<file path="config.mk">
export PLATFORM = ihp-sg13g2
export DESIGN_NAME = sd_event_sync
export DESIGN_NICKNAME = d
export VERILOG_FILES = /design/src/rtl/sd_event_sync_pkg.sv /design/src/rtl/sd_event_sync_chan.sv /design/src/rtl/sd_event_sync.sv
export SDC_FILE = /design/constraint.sdc
export NUM_CORES = 1
export LEC_CHECK = 0
export BUFFER_PORTS_ARGS = -buffer_cell sg13g2_buf_2
export CORE_MARGIN = 22
export CORE_UTILIZATION = 35
export DETAILED_ROUTE_END_ITERATION = 8
export SLEW_MARGIN = 10
export SYNTH_ARGS = -nofsm -noshare
export SYNTH_HDL_FRONTEND = slang
export SYNTH_SLANG_ARGS = --single-unit
</file>
<file path="constraint.sdc">
create_clock -name clk -period 1.8 [get_ports clk]
set_input_delay 0.18 -clock clk [delete_from_list [all_inputs] [get_ports clk]]
set_output_delay 0.18 -clock clk [all_outputs]
set_load 0.005 [all_outputs]
</file>
<file path="src/rtl/sd_event_sync_pkg.sv">
// Shared definitions for sd_event_sync: counter saturation limit, counter action
// encoding and the round-robin successor used by sdlib arbiters.
package sd_event_sync_pkg;

    typedef enum logic [1:0] {
        CNT_HOLD = 2'd0,
        CNT_INC  = 2'd1,
        CNT_DEC  = 2'd2
    } cnt_op_e;

    function automatic int unsigned CNT_MAX(input int unsigned w);
        return (w >= 32) ? 32'hFFFF_FFFF : ((32'd1 << w) - 32'd1);
    endfunction

    function automatic int unsigned rr_next(input int unsigned idx, input int unsigned n);
        return (idx + 32'd1 >= n) ? 32'd0 : idx + 32'd1;
    endfunction

endpackage

</file>
<file path="src/rtl/sd_event_sync_chan.sv">
// One event channel: toggle synchronizer, edge detect and saturating pending count.
// Optional sticky overflow flag when SD_EVENT_SYNC_OVF_EN is defined.
module sd_event_sync_chan
    import sd_event_sync_pkg::*;
#(
    parameter int sync_stages = 2,
    parameter int cnt_w       = 4
) (
    input  logic clk,
    input  logic reset,
    input  logic i_tgl,
    input  logic i_dec,
    output logic o_pulse,
    output logic o_nz
`ifdef SD_EVENT_SYNC_OVF_EN
    ,
    output logic o_ovf
`endif
);

    localparam logic [cnt_w-1:0] LP_CNT_MAX = cnt_w'(CNT_MAX(cnt_w));

    logic [sync_stages-1:0] r_sync;
    logic                   r_pulse;
    logic [cnt_w-1:0]       r_cnt;
    cnt_op_e                w_op;
    logic                   w_drop;

    // NOTE: the synchronizer chain has no reset; it must keep following tgl_in
    // during reset so the edge detector is settled by the time reset releases.
    always_ff @(posedge clk) begin
        r_sync <= {r_sync[sync_stages-2:0], i_tgl};
    end

    // r_pulse is s[last] ^ d (d = previous s[last]) computed one edge early, so
    // the strobe comes straight off a flop and is forced low across reset.
    always_ff @(posedge clk) begin
        if (reset) begin
            r_pulse <= 1'b0;
        end else begin
            r_pulse <= r_sync[sync_stages-1] ^ r_sync[sync_stages-2];
        end
    end

    // NOTE: every always_comb output gets a default first so no latch is inferred.
    always_comb begin
        w_op = CNT_HOLD;
        if (r_pulse && !i_dec) begin
            w_op = CNT_INC;
        end else if (!r_pulse && i_dec) begin
            w_op = CNT_DEC;
        end
    end

    assign w_drop = (w_op == CNT_INC) && (r_cnt == LP_CNT_MAX);

    // NOTE: sequential state uses non-blocking assignments only.
    always_ff @(posedge clk) begin
        if (reset) begin
            r_cnt <= '0;
        end else begin
            case (w_op)
                CNT_INC: if (!w_drop) r_cnt <= r_cnt + cnt_w'(1);
                CNT_DEC: r_cnt <= r_cnt - cnt_w'(1);
                default: r_cnt <= r_cnt;
            endcase
        end
    end

`ifdef SD_EVENT_SYNC_OVF_EN
    logic r_ovf;

    always_ff @(posedge clk) begin
        if (reset) begin
            r_ovf <= 1'b0;
        end else if (w_drop) begin
            r_ovf <= 1'b1;
        end
    end

    assign o_ovf = r_ovf;
`endif

    assign o_pulse = r_pulse;
    assign o_nz    = (r_cnt != '0);

endmodule

</file>
<file path="src/rtl/sd_event_sync.sv">
// Multi-channel toggle-event synchronizer with round-robin srdy/drdy output.
// Define SD_EVENT_SYNC_OVF_EN to add the sticky per-channel ovf port.
module sd_event_sync
    import sd_event_sync_pkg::*;
#(
    parameter int channels    = 4,
    parameter int sync_stages = 2,
    parameter int cnt_w       = 4,
    parameter int chan_w      = 2
) (
    input  logic                clk,
    input  logic                reset,
    input  logic [channels-1:0] tgl_in,
    output logic [channels-1:0] pulse_out,
    output logic                p_srdy,
    input  logic                p_drdy,
    output logic [chan_w-1:0]   p_chan
`ifdef SD_EVENT_SYNC_OVF_EN
    ,
    output logic [channels-1:0] ovf
`endif
);

    logic [channels-1:0] w_nz;
    logic [channels-1:0] w_dec;
    logic [chan_w-1:0]   r_ptr;
    logic [chan_w-1:0]   w_sel;
    logic                w_any;

    for (genvar gi = 0; gi < channels; gi++) begin : g_chan
        assign w_dec[gi] = p_srdy & p_drdy & (p_chan == chan_w'(gi));

        sd_event_sync_chan #(
            .sync_stages (sync_stages),
            .cnt_w       (cnt_w)
        ) u_chan (
            .clk     (clk),
            .reset   (reset),
            .i_tgl   (tgl_in[gi]),
            .i_dec   (w_dec[gi]),
            .o_pulse (pulse_out[gi]),
            .o_nz    (w_nz[gi])
`ifdef SD_EVENT_SYNC_OVF_EN
            ,
            .o_ovf   (ovf[gi])
`endif
        );
    end

    // First pass searches ptr..top, second pass wraps to 0..ptr-1.
    always_comb begin
        w_sel = r_ptr;
        w_any = 1'b0;
        for (int i = 0; i < channels; i++) begin
            if (!w_any && w_nz[i] && (i >= int'(r_ptr))) begin
                w_any = 1'b1;
                w_sel = chan_w'(i);
            end
        end
        for (int i = 0; i < channels; i++) begin
            if (!w_any && w_nz[i]) begin
                w_any = 1'b1;
                w_sel = chan_w'(i);
            end
        end
    end

    always_ff @(posedge clk) begin
        if (reset) begin
            r_ptr <= '0;
        end else if (p_srdy && p_drdy) begin
            r_ptr <= chan_w'(rr_next(32'(p_chan), 32'(channels)));
        end
    end

    assign p_srdy = w_any;
    assign p_chan = w_sel;

endmodule

</file>
<file path="ihp-sg13g2_excerpts/config.mk">
# Some lines of ihp-sg13g2/config.mk
# The design's config.mk overrides what is set with ?=.
export DONT_USE_CELLS += \
sg13g2_lgcp_1 \
sg13g2_sighold \
sg13g2_slgcp_1 \
sg13g2_dfrbp_2
export IO_PLACER_V ?= Metal2
export IO_PLACER_H ?= Metal3
export CORE_MARGIN ?= 17.5
export PLACE_DENSITY ?= 0.65
export MIN_ROUTING_LAYER    ?= Metal2
export MAX_ROUTING_LAYER    ?= Metal5
</file>
<file path="ihp-sg13g2_excerpts/tech.lef">
# Some lines of ihp-sg13g2/lef/sg13g2_tech.lef
LAYER Metal1
  TYPE ROUTING ;
  DIRECTION HORIZONTAL ;
  PITCH 0.42 ;
  WIDTH 0.16 ;
END Metal1
LAYER Metal2
  TYPE ROUTING ;
  DIRECTION VERTICAL ;
  PITCH 0.48 ;
  WIDTH 0.20 ;
END Metal2
LAYER Metal3
  TYPE ROUTING ;
  DIRECTION HORIZONTAL ;
  PITCH 0.42 ;
  WIDTH 0.20 ;
END Metal3
LAYER Metal4
  TYPE ROUTING ;
  DIRECTION VERTICAL ;
  PITCH 0.48 ;
  WIDTH 0.20 ;
END Metal4
LAYER Metal5
  TYPE ROUTING ;
  DIRECTION HORIZONTAL ;
  PITCH 0.42 ;
  WIDTH 0.20 ;
END Metal5
# Some lines of ihp-sg13g2/lef/sg13g2_stdcell.lef
SITE CoreSite
  CLASS CORE ;
  SIZE 0.48 BY 3.78 ;
END CoreSite
</file>
<file path="ihp-sg13g2_excerpts/setRC.tcl">
# Some lines of ihp-sg13g2/setRC.tcl
# kohm/um and pF/um, for estimates until the routed wires are extracted.
set_layer_rc -layer Metal2 -resistance 2.53519E-03 -capacitance 1.69121E-04
set_layer_rc -layer Metal3 -resistance 1.54329E-03 -capacitance 1.82832E-04
set_layer_rc -layer Metal4 -resistance 6.31424E-04 -capacitance 1.66454E-04
set_layer_rc -layer Metal5 -resistance 6.84051E-04 -capacitance 8.57431E-05
set_wire_rc -signal -resistance 2.07259E-03 -capacitance 1.73072E-04
set_wire_rc -clock -resistance 2.48603E-03 -capacitance 1.44812E-04
</file>
<file path="ihp-sg13g2_excerpts/cells.lib">
/* Excerpt of the cell library that the flow read, with its values unchanged. It holds, for a
   selection of cell families, the type with the most total area after synthesis. It also covers
   part of the worst setup path after synthesis. Delay tables are given for some arcs of that path,
   cut to the rows and columns near its slews and loads. Where several tables fit an arc's edges,
   the slowest sets its delay; tables that set no delay on this path are left out. Other cells,
   attributes and tables are omitted. */
/* ihp-sg13g2/lib/sg13g2_stdcell_typ_1p20V_25C.lib */
library (sg13g2_stdcell_typ_1p20V_25C) {
  delay_model : table_lookup;
  capacitive_load_unit (1,pf);
  leakage_power_unit : "1pW";
  time_unit : "1ns";
  voltage_unit : "1V";
  input_threshold_pct_fall : 50;
  input_threshold_pct_rise : 50;
  nom_temperature : 25;
  nom_voltage : 1.2;
  output_threshold_pct_fall : 50;
  output_threshold_pct_rise : 50;
  slew_lower_threshold_pct_fall : 20;
  slew_lower_threshold_pct_rise : 20;
  slew_upper_threshold_pct_fall : 80;
  slew_upper_threshold_pct_rise : 80;
  operating_conditions (sg13g2_stdcell_typ_1p20V_25C) {
    process : 1;
    temperature : 25;
    voltage : 1.2;
  }
  lu_table_template (TIMING_DELAY_7x7ds1) {
    variable_1 : input_net_transition;
    variable_2 : total_output_net_capacitance;
  }
  cell (sg13g2_a22oi_1) {
    area : 10.8486;
    pin (Y) {
      direction : "output";
      function : "!((A1*A2)+(B1*B2))";
      max_capacitance : 0.3;
      timing () {
        related_pin : "A1";
        timing_sense : negative_unate;
        timing_type : combinational;
        when : "(A2 * B1)";
        cell_fall (TIMING_DELAY_7x7ds1) {
          index_1 ("0.0966, 0.174, 0.3294");
          index_2 ("0.001, 0.0234, 0.039");
          values ( \
            "0.0760862, 0.181709, 0.246306", \
            "0.0964667, 0.219119, 0.286968", \
            "0.125164, 0.278817, 0.357611" \
          );
        }
      }
    }
    pin (A1) {
      direction : "input";
      capacitance : 0.00310361;
      rise_capacitance : 0.00308057;
      fall_capacitance : 0.00312665;
    }
    pin (A2) {
      direction : "input";
      capacitance : 0.00309569;
      rise_capacitance : 0.00314706;
      fall_capacitance : 0.00304433;
    }
    pin (B1) {
      direction : "input";
      capacitance : 0.00303787;
      rise_capacitance : 0.00317505;
      fall_capacitance : 0.0029007;
    }
    pin (B2) {
      direction : "input";
      capacitance : 0.00301539;
      rise_capacitance : 0.00307879;
      fall_capacitance : 0.002952;
    }
  }
  cell (sg13g2_buf_8) {
    area : 23.5872;
    pin (X) {
      direction : "output";
      function : "A";
      max_capacitance : 2.4;
      timing () {
        related_pin : "A";
        timing_sense : positive_unate;
        timing_type : combinational;
        cell_fall (TIMING_DELAY_7x7ds1) {
          index_1 ("0.0186, 0.0966, 0.174");
          index_2 ("0.001, 0.1872");
          values ( \
            "0.0630408, 0.128584", \
            "0.100198, 0.166951", \
            "0.124937, 0.193854" \
          );
        }
      }
    }
    pin (A) {
      direction : "input";
      capacitance : 0.00856578;
      rise_capacitance : 0.00870885;
      fall_capacitance : 0.00842272;
    }
  }
  cell (sg13g2_dfrbpq_1) {
    area : 48.9888;
    cell_leakage_power : 510.516;
    pin (Q) {
      direction : "output";
      function : "IQ";
      max_capacitance : 0.3;
      timing () {
        related_pin : "CLK";
        timing_sense : non_unate;
        timing_type : rising_edge;
        cell_fall (TIMING_DELAY_7x7ds1) {
          index_1 ("0.0186, 0.0966");
          index_2 ("0.001, 0.0234");
          values ( \
            "0.154285, 0.209118", \
            "0.191894, 0.246853" \
          );
        }
      }
    }
    pin (CLK) {
      direction : "input";
      capacitance : 0.00276968;
      rise_capacitance : 0.00296935;
      fall_capacitance : 0.00253673;
    }
    pin (D) {
      direction : "input";
      capacitance : 0.00141962;
      rise_capacitance : 0.00140953;
      fall_capacitance : 0.00142972;
    }
    pin (RESET_B) {
      direction : "input";
      capacitance : 0.00508666;
      rise_capacitance : 0.00509659;
      fall_capacitance : 0.00507838;
    }
    ff (IQ,IQN) {
      clear : "RESET_B'";
      clocked_on : "CLK";
      next_state : "D";
    }
  }
  cell (sg13g2_mux2_1) {
    area : 18.144;
    cell_leakage_power : 246.339;
    pin (X) {
      direction : "output";
      function : "(!S*A0)+(S*A1)";
      max_capacitance : 0.3;
      timing () {
        related_pin : "A0";
        timing_sense : positive_unate;
        timing_type : combinational;
        cell_fall (TIMING_DELAY_7x7ds1) {
          index_1 ("0.0966, 0.174, 0.3294");
          index_2 ("0.001, 0.0234");
          values ( \
            "0.128783, 0.204304", \
            "0.152721, 0.23051", \
            "0.188436, 0.271403" \
          );
        }
      }
    }
    pin (A0) {
      direction : "input";
      capacitance : 0.00278055;
      rise_capacitance : 0.00282301;
      fall_capacitance : 0.00273808;
    }
    pin (A1) {
      direction : "input";
      capacitance : 0.00288461;
      rise_capacitance : 0.0029269;
      fall_capacitance : 0.00284232;
    }
    pin (S) {
      direction : "input";
      capacitance : 0.00505031;
      rise_capacitance : 0.00509659;
      fall_capacitance : 0.00500403;
    }
  }
  cell (sg13g2_nor2_1) {
    area : 7.2576;
    cell_leakage_power : 82.9235;
    pin (Y) {
      direction : "output";
      function : "!(A+B)";
      max_capacitance : 0.3;
      timing () {
        related_pin : "B";
        timing_sense : negative_unate;
        timing_type : combinational;
        cell_rise (TIMING_DELAY_7x7ds1) {
          index_1 ("0.0186, 0.0966");
          index_2 ("0.001, 0.0234");
          values ( \
            "0.0354437, 0.167884", \
            "0.0583183, 0.203188" \
          );
        }
      }
    }
    pin (A) {
      direction : "input";
      capacitance : 0.00304068;
      rise_capacitance : 0.00301218;
      fall_capacitance : 0.00306918;
    }
    pin (B) {
      direction : "input";
      capacitance : 0.00291906;
      rise_capacitance : 0.00299277;
      fall_capacitance : 0.00284534;
    }
  }
  cell (sg13g2_xor2_1) {
    area : 14.5152;
    pin (X) {
      direction : "output";
      function : "(A^B)";
      max_capacitance : 0.3;
      timing () {
        related_pin : "B";
        timing_sense : positive_unate;
        timing_type : combinational;
        when : "!A";
        cell_fall (TIMING_DELAY_7x7ds1) {
          index_1 ("0.0186, 0.0966");
          index_2 ("0.001, 0.0234, 0.039");
          values ( \
            "0.0809645, 0.141876, 0.177067", \
            "0.112178, 0.174534, 0.210026" \
          );
        }
      }
    }
    pin (A) {
      direction : "input";
      capacitance : 0.00574527;
      rise_capacitance : 0.00581365;
      fall_capacitance : 0.00567688;
    }
    pin (B) {
      direction : "input";
      capacitance : 0.00513561;
      rise_capacitance : 0.00521677;
      fall_capacitance : 0.00505445;
    }
  }
}
</file>
# --- Use of the excerpt's cells after synthesis ---
synth_cells_by_type:
  columns: ["cell_type", "n", "area_um2"]
  rows:
  - ["dfrbpq_1", 30, 1469.7]
  - ["mux2_1", 7, 127.0]
  - ["nor2_1", 16, 116.1]
  - ["buf_8", 3, 70.8]
  - ["a22oi_1", 5, 54.2]
  - ["xor2_1", 3, 43.5]
  - ["other types (25)", 124, 1251.9]
  - ["all cells", 188, 3133.3]

# --- Slew, load and delay along the worst setup path after synthesis ---
# OpenSTA, ideal clock, no wires.
synth_path_start:
  path_type: "flip-flop to flip-flop"
  launch_clk_at_ns: 0.0000
synth_path_arcs:
  columns: ["cell_type", "pins", "edges", "in_slew_ns", "fanout", "load_pF", "arc_delay_ns"]
  rows:
  - ["dfrbpq_1", "CLK -> Q", "rise -> fall", 0.0000, 1, 0.0084, 0.1635]
  - ["buf_8", "A -> X", "fall -> fall", 0.0358, 9, 0.0282, 0.0808]
  - ["nor4_2", "B -> Y", "fall -> rise", 0.0266, 8, 0.0250, 0.2530]
  - ["a22oi_1", "A1 -> Y", "rise -> fall", 0.2685, 2, 0.0059, 0.1446]
  - ["mux2_1", "A0 -> X", "fall -> fall", 0.1022, 3, 0.0084, 0.1555]
  - ["a221oi_1", "A2 -> Y", "fall -> rise", 0.0523, 1, 0.0027, 0.1466]
  - ["buf_2", "A -> X", "rise -> rise", 0.1040, 7, 0.0247, 0.1327]
  - ["mux2_1", "S -> X", "rise -> fall", 0.0632, 1, 0.0050, 0.1697]
  - ["xor2_1", "B -> X", "fall -> fall", 0.0418, 1, 0.0028, 0.0953]
  - ["nor2_1", "B -> Y", "fall -> rise", 0.0465, 1, 0.0014, 0.0461]
synth_capture:
  arrival_time_ns: 1.3878
  t_required_ns: 1.6778
  path_slack_ns: 0.2899

==> load_flow_metrics.sql <==
INSERT INTO impl_metrics (metric_group, metric, value, unit) VALUES
('logic_synthesis', 'synth_cell_type_count', '31', ''),
('floorplan', 'die_height', '139', 'um'),
('layout', 'final_net_count', '250', ''),
('route', 'overall_via_count_from_detail_route', '1390', ''),
('global_route', 'vias_in_the_first_global_route', '1402', ''),
('logic_synthesis', 'fraction_of_synthesized_cell_area_taken_by_the_top_area_cell_type', '46.9', '%'),
('setup_path', 'ff2ff_path_depth', '8', ''),
('placement', 'place_congestion', '0.474', ''),
('cts', 'cts_buf_count', '9', ''),
('cts', 'cts_repair_resize_count', '0', ''),
('placement', 'post-dp-hpwl', '3.55', 'mm'),
('global_route', 'globalRoute.totalOverflow', '0', ''),
('sta', 'final.setup_skew', '0.00934', 'ns'),
('global_route', 'grt_max_degree', '9', ''),
('setup_path', 'critPathArrivalTime', '1.78', 'ns'),
('sta', 'timing.setup.tns', '0', 'ns'),
('route', 'avgRoutedWirePerCell', '19.3', 'um'),
('logic_synthesis', 'avgSynthCellArea', '16.7', 'um^2'),
('sta', 'drv_fanout', '0', ''),
('layout', 'layout-area-overhead-vs-synth', '13.7', '%'),
('layout', 'final_core_utilization', '41.8', '%'),
('logic_synthesis', 'synth.largest_area_cell', 'sg13g2_dfrbpq_1', ''),
('sta', 'number_of_pins_exceeding_their_max_slew_limit_in_the_final_report', '0', ''),
('floorplan', 'floorplan.core_area', '8530', 'um^2'),
('floorplan', 'die-area', '19200', 'um^2'),
('layout', 'antennaDiodeCount', '0', ''),
('logic_synthesis', 'syn_inst', '188', ''),
('logic_synthesis', 'synth_seq_area_share', '46.9', '%'),
('cts', 'cts.hold.buffers_added', '0', ''),
('setup_path', 'critical_path_class', 'reg2reg', ''),
('cts', 'clock_tree_from_tritoncts', 'done', ''),
('setup_path', 'reg2reg_setup_slack', '0.13', 'ns'),
('global_route', 'grtUsagemetal2', '9.13', '%'),
('setup_path', 'critPathMaxFanout', '8', ''),
('global_route', 'grt.busiest_layer', 'Metal2', ''),
('sta', 'slew_headroom', '87.0', '%'),
('sta', 'achievable-frequency', '0.600', 'GHz'),
('logic_synthesis', 'synth_warnings', '1', ''),
('placement', 'io_buffers', '13', ''),
('route', 'drtIter0Drc', '76', ''),
('cts', 'cts_root_buffer', 'sg13g2_buf_4', ''),
('logic_synthesis', 'synth.ff_latch_count', '30', ''),
('setup_path', 'endpoint', 'g_chan[2].u_chan.r_cnt[0]$_SDFFE_PP0P_', ''),
('sta', 'grt_setup_unrepaired', 'no', ''),
('sta', 'worstMarginPinSlew', '0.327', 'ns'),
('layout', 'finalNonFillerCells', '243', ''),
('global_route', 'grt_use_metal3', '5.94', '%'),
('floorplan', 'floorplan.initialDensity', '36.7', '%'),
('setup_path', 'timing.critical_path.required', '1.91', 'ns'),
('setup_path', 'worst_reg2reg_path_endpoint', 'g_chan[2].u_chan.r_cnt[0]$_SDFFE_PP0P_', ''),
('cts', 'worstSkewPairLatency', '0.23', 'ns'),
('floorplan', 'rows', '24', ''),
('setup_path', 'crit_start', 'g_chan[1].u_chan.r_cnt[3]$_SDFFE_PP0P_', ''),
('run', 'max-cap-violations', '0', ''),
('sta', 'setup_viol', '0', ''),
('route', 'ant_nets', '0', ''),
('logic_synthesis', 'synth_area_leaders', 'sg13g2_dfrbpq_1, sg13g2_mux2_1, sg13g2_nor2_1', ''),
('setup_path', 'crit-reg2reg-launch', 'g_chan[1].u_chan.r_cnt[3]$_SDFFE_PP0P_', ''),
('cts', 'htreeDepth', '3', ''),
('sta', 'fin_hold_ws', '0.0452', 'ns'),
('placement', 'placedCellCount', '231', ''),
('sta', 'final-hold-violation-count', '0', ''),
('power_and_ir_drop', 'total_power', '2.77', 'mW'),
('global_route', 'initial_antenna_violation_count', '0', ''),
('cts', 'clock_tree.buffer_depth', '2', ''),
('logic_synthesis', 'syn-cell-area', '3130', 'um^2'),
('sta', 'finalCriticalPeriod', '1.67', 'ns'),
('power_and_ir_drop', 'p_per_area', '777', 'nW/um^2'),
('status', 'outcome', 'finished clean', ''),
('floorplan', 'number_of_tapcells', '0', ''),
('global_route', 'global_route.usage.metal4', '0', '%');
-- area by class of cell --
| class | count | area (um^2) |
|---|---|---|
| inverter | 5 | 27.2 |
| fill | 547 | 4970 |
| timing repair buffer | 27 | 220 |
| multi-input combinational | 140 | 1490 |
| clock buffer | 9 | 131 |
| clock inverter | 2 | 10.9 |
| sequential | 30 | 1470 |
| tie | 30 | 218 |
-- layout by cell type (no fill, tap or decap), drive strengths merged --
cell type	count
a21o	1
a21oi	11
a221oi	5
a22oi	5
and2	5
and3	1
buf	36
dfrbpq	30
inv	7
mux2	7
nand2	13
nand2b	3
nand3	11
nand3b	8
nand4	8
nor2	16
nor2b	6
nor3	5
nor4	4
o21ai	12
or2	4
or3	2
or4	3
tiehi	30
xnor2	7
xor2	3
-- flip-flops by register name (all words and copies together) (netlist names) --
| name | cells |
|---|---|
| g_chan.u_chan.o_pulse | 4 |
| g_chan.u_chan.r_cnt | 16 |
| g_chan.u_chan.r_sync | 8 |
| r_ptr | 2 |
-- worst max-delay path, stage by stage, from the launching register on --
cell             delay (ns)
sg13g2_dfrbpq_1        0.21
sg13g2_nor4_2          0.26
sg13g2_o21ai_1         0.14
sg13g2_nand3b_1        0.20
sg13g2_a221oi_1        0.18
sg13g2_buf_1           0.19
sg13g2_nor2b_2         0.17
sg13g2_or3_1           0.09
sg13g2_and3_1          0.11
-- how the worst min path moves through the flow --
stage,from,to,slack [ns],cells after the start
6_report,tgl_in[1],g_chan[1].u_chan.r_sync[0]$_DFF_P_,0.05,1
3_3_place_gp,g_chan[0].u_chan.r_sync[0]$_DFF_P_,g_chan[0].u_chan.r_sync[1]$_DFF_P_,0.21,0
4_1_cts,tgl_in[1],g_chan[1].u_chan.r_sync[0]$_DFF_P_,0.03,1
3_5_place_dp,g_chan[3].u_chan.r_sync[0]$_DFF_P_,g_chan[3].u_chan.r_sync[1]$_DFF_P_,0.21,0
2_1_floorplan,g_chan[0].u_chan.r_sync[0]$_DFF_P_,g_chan[0].u_chan.r_sync[1]$_DFF_P_,0.20,0
5_1_grt,tgl_in[1],g_chan[1].u_chan.r_sync[0]$_DFF_P_,0.02,1
-- per-layer routing --
layer   up-vias  routed length [um]
Metal1      773                   -
Metal5        -                   0
Metal3       12                2050
Metal4        0                  41
Metal2      605                2600
-- cells by family (layout without fill, tap and decap cells) --
logic type | Yosys count | in the layout | synth area share (%)
buffers and inverters | 17 | 43 | 5.39
XOR/XNOR | 10 | 10 | 4.63
other | 1 | 30 | 0.232
flip-flops | 30 | 30 | 46.9
AND/OR/NAND/NOR | 89 | 89 | 27.7
AO/OA/AOI/OAI | 34 | 34 | 11.1
multiplexers | 7 | 7 | 4.05
-- cell usage after synthesis (3+ instances only) --
library cell      n
sg13g2_o21ai_1   12
sg13g2_nand2b_1   3
sg13g2_buf_1      6
sg13g2_a22oi_1    5
sg13g2_xnor2_1    7
sg13g2_or2_1      4
sg13g2_buf_8      3
sg13g2_dfrbpq_1  30
sg13g2_xor2_1     3
sg13g2_nor2b_1    5
sg13g2_a21oi_1   11
sg13g2_and2_1     5
sg13g2_nand2_1   12
sg13g2_buf_2      3
sg13g2_nand4_1    8
sg13g2_nand3_1   11
sg13g2_nand3b_1   8
sg13g2_or4_2      3
sg13g2_nor3_1     5
sg13g2_mux2_1     7
sg13g2_a221oi_1   5
sg13g2_inv_1      5
sg13g2_nor2_1    16
-- stage by stage --
step                      instance area [um^2]  setup WS (ns)
after floorplan                           3340          0.290
after CTS                                 3560         0.0826
after global routing                      3560         0.0336
after detailed placement                  3410         0.0930
final                                     3560          0.135
after global placement                    3410          0.101
-- where the power goes --
group / internal (mW) / switching (mW) / total, mW
registers: 1.09 / 0.115 / 1.21
clock network: 0.186 / 0.163 / 0.349
logic: 0.594 / 0.618 / 1.21
-- repair_timing --
item / 4_1_cts / 5_1_grt
setup endpoints to repair: 0 / 4
setup buffers: 0 / 1
endpoints found under the hold margin: 0 / 0
(Power assumes the default switching activity.)
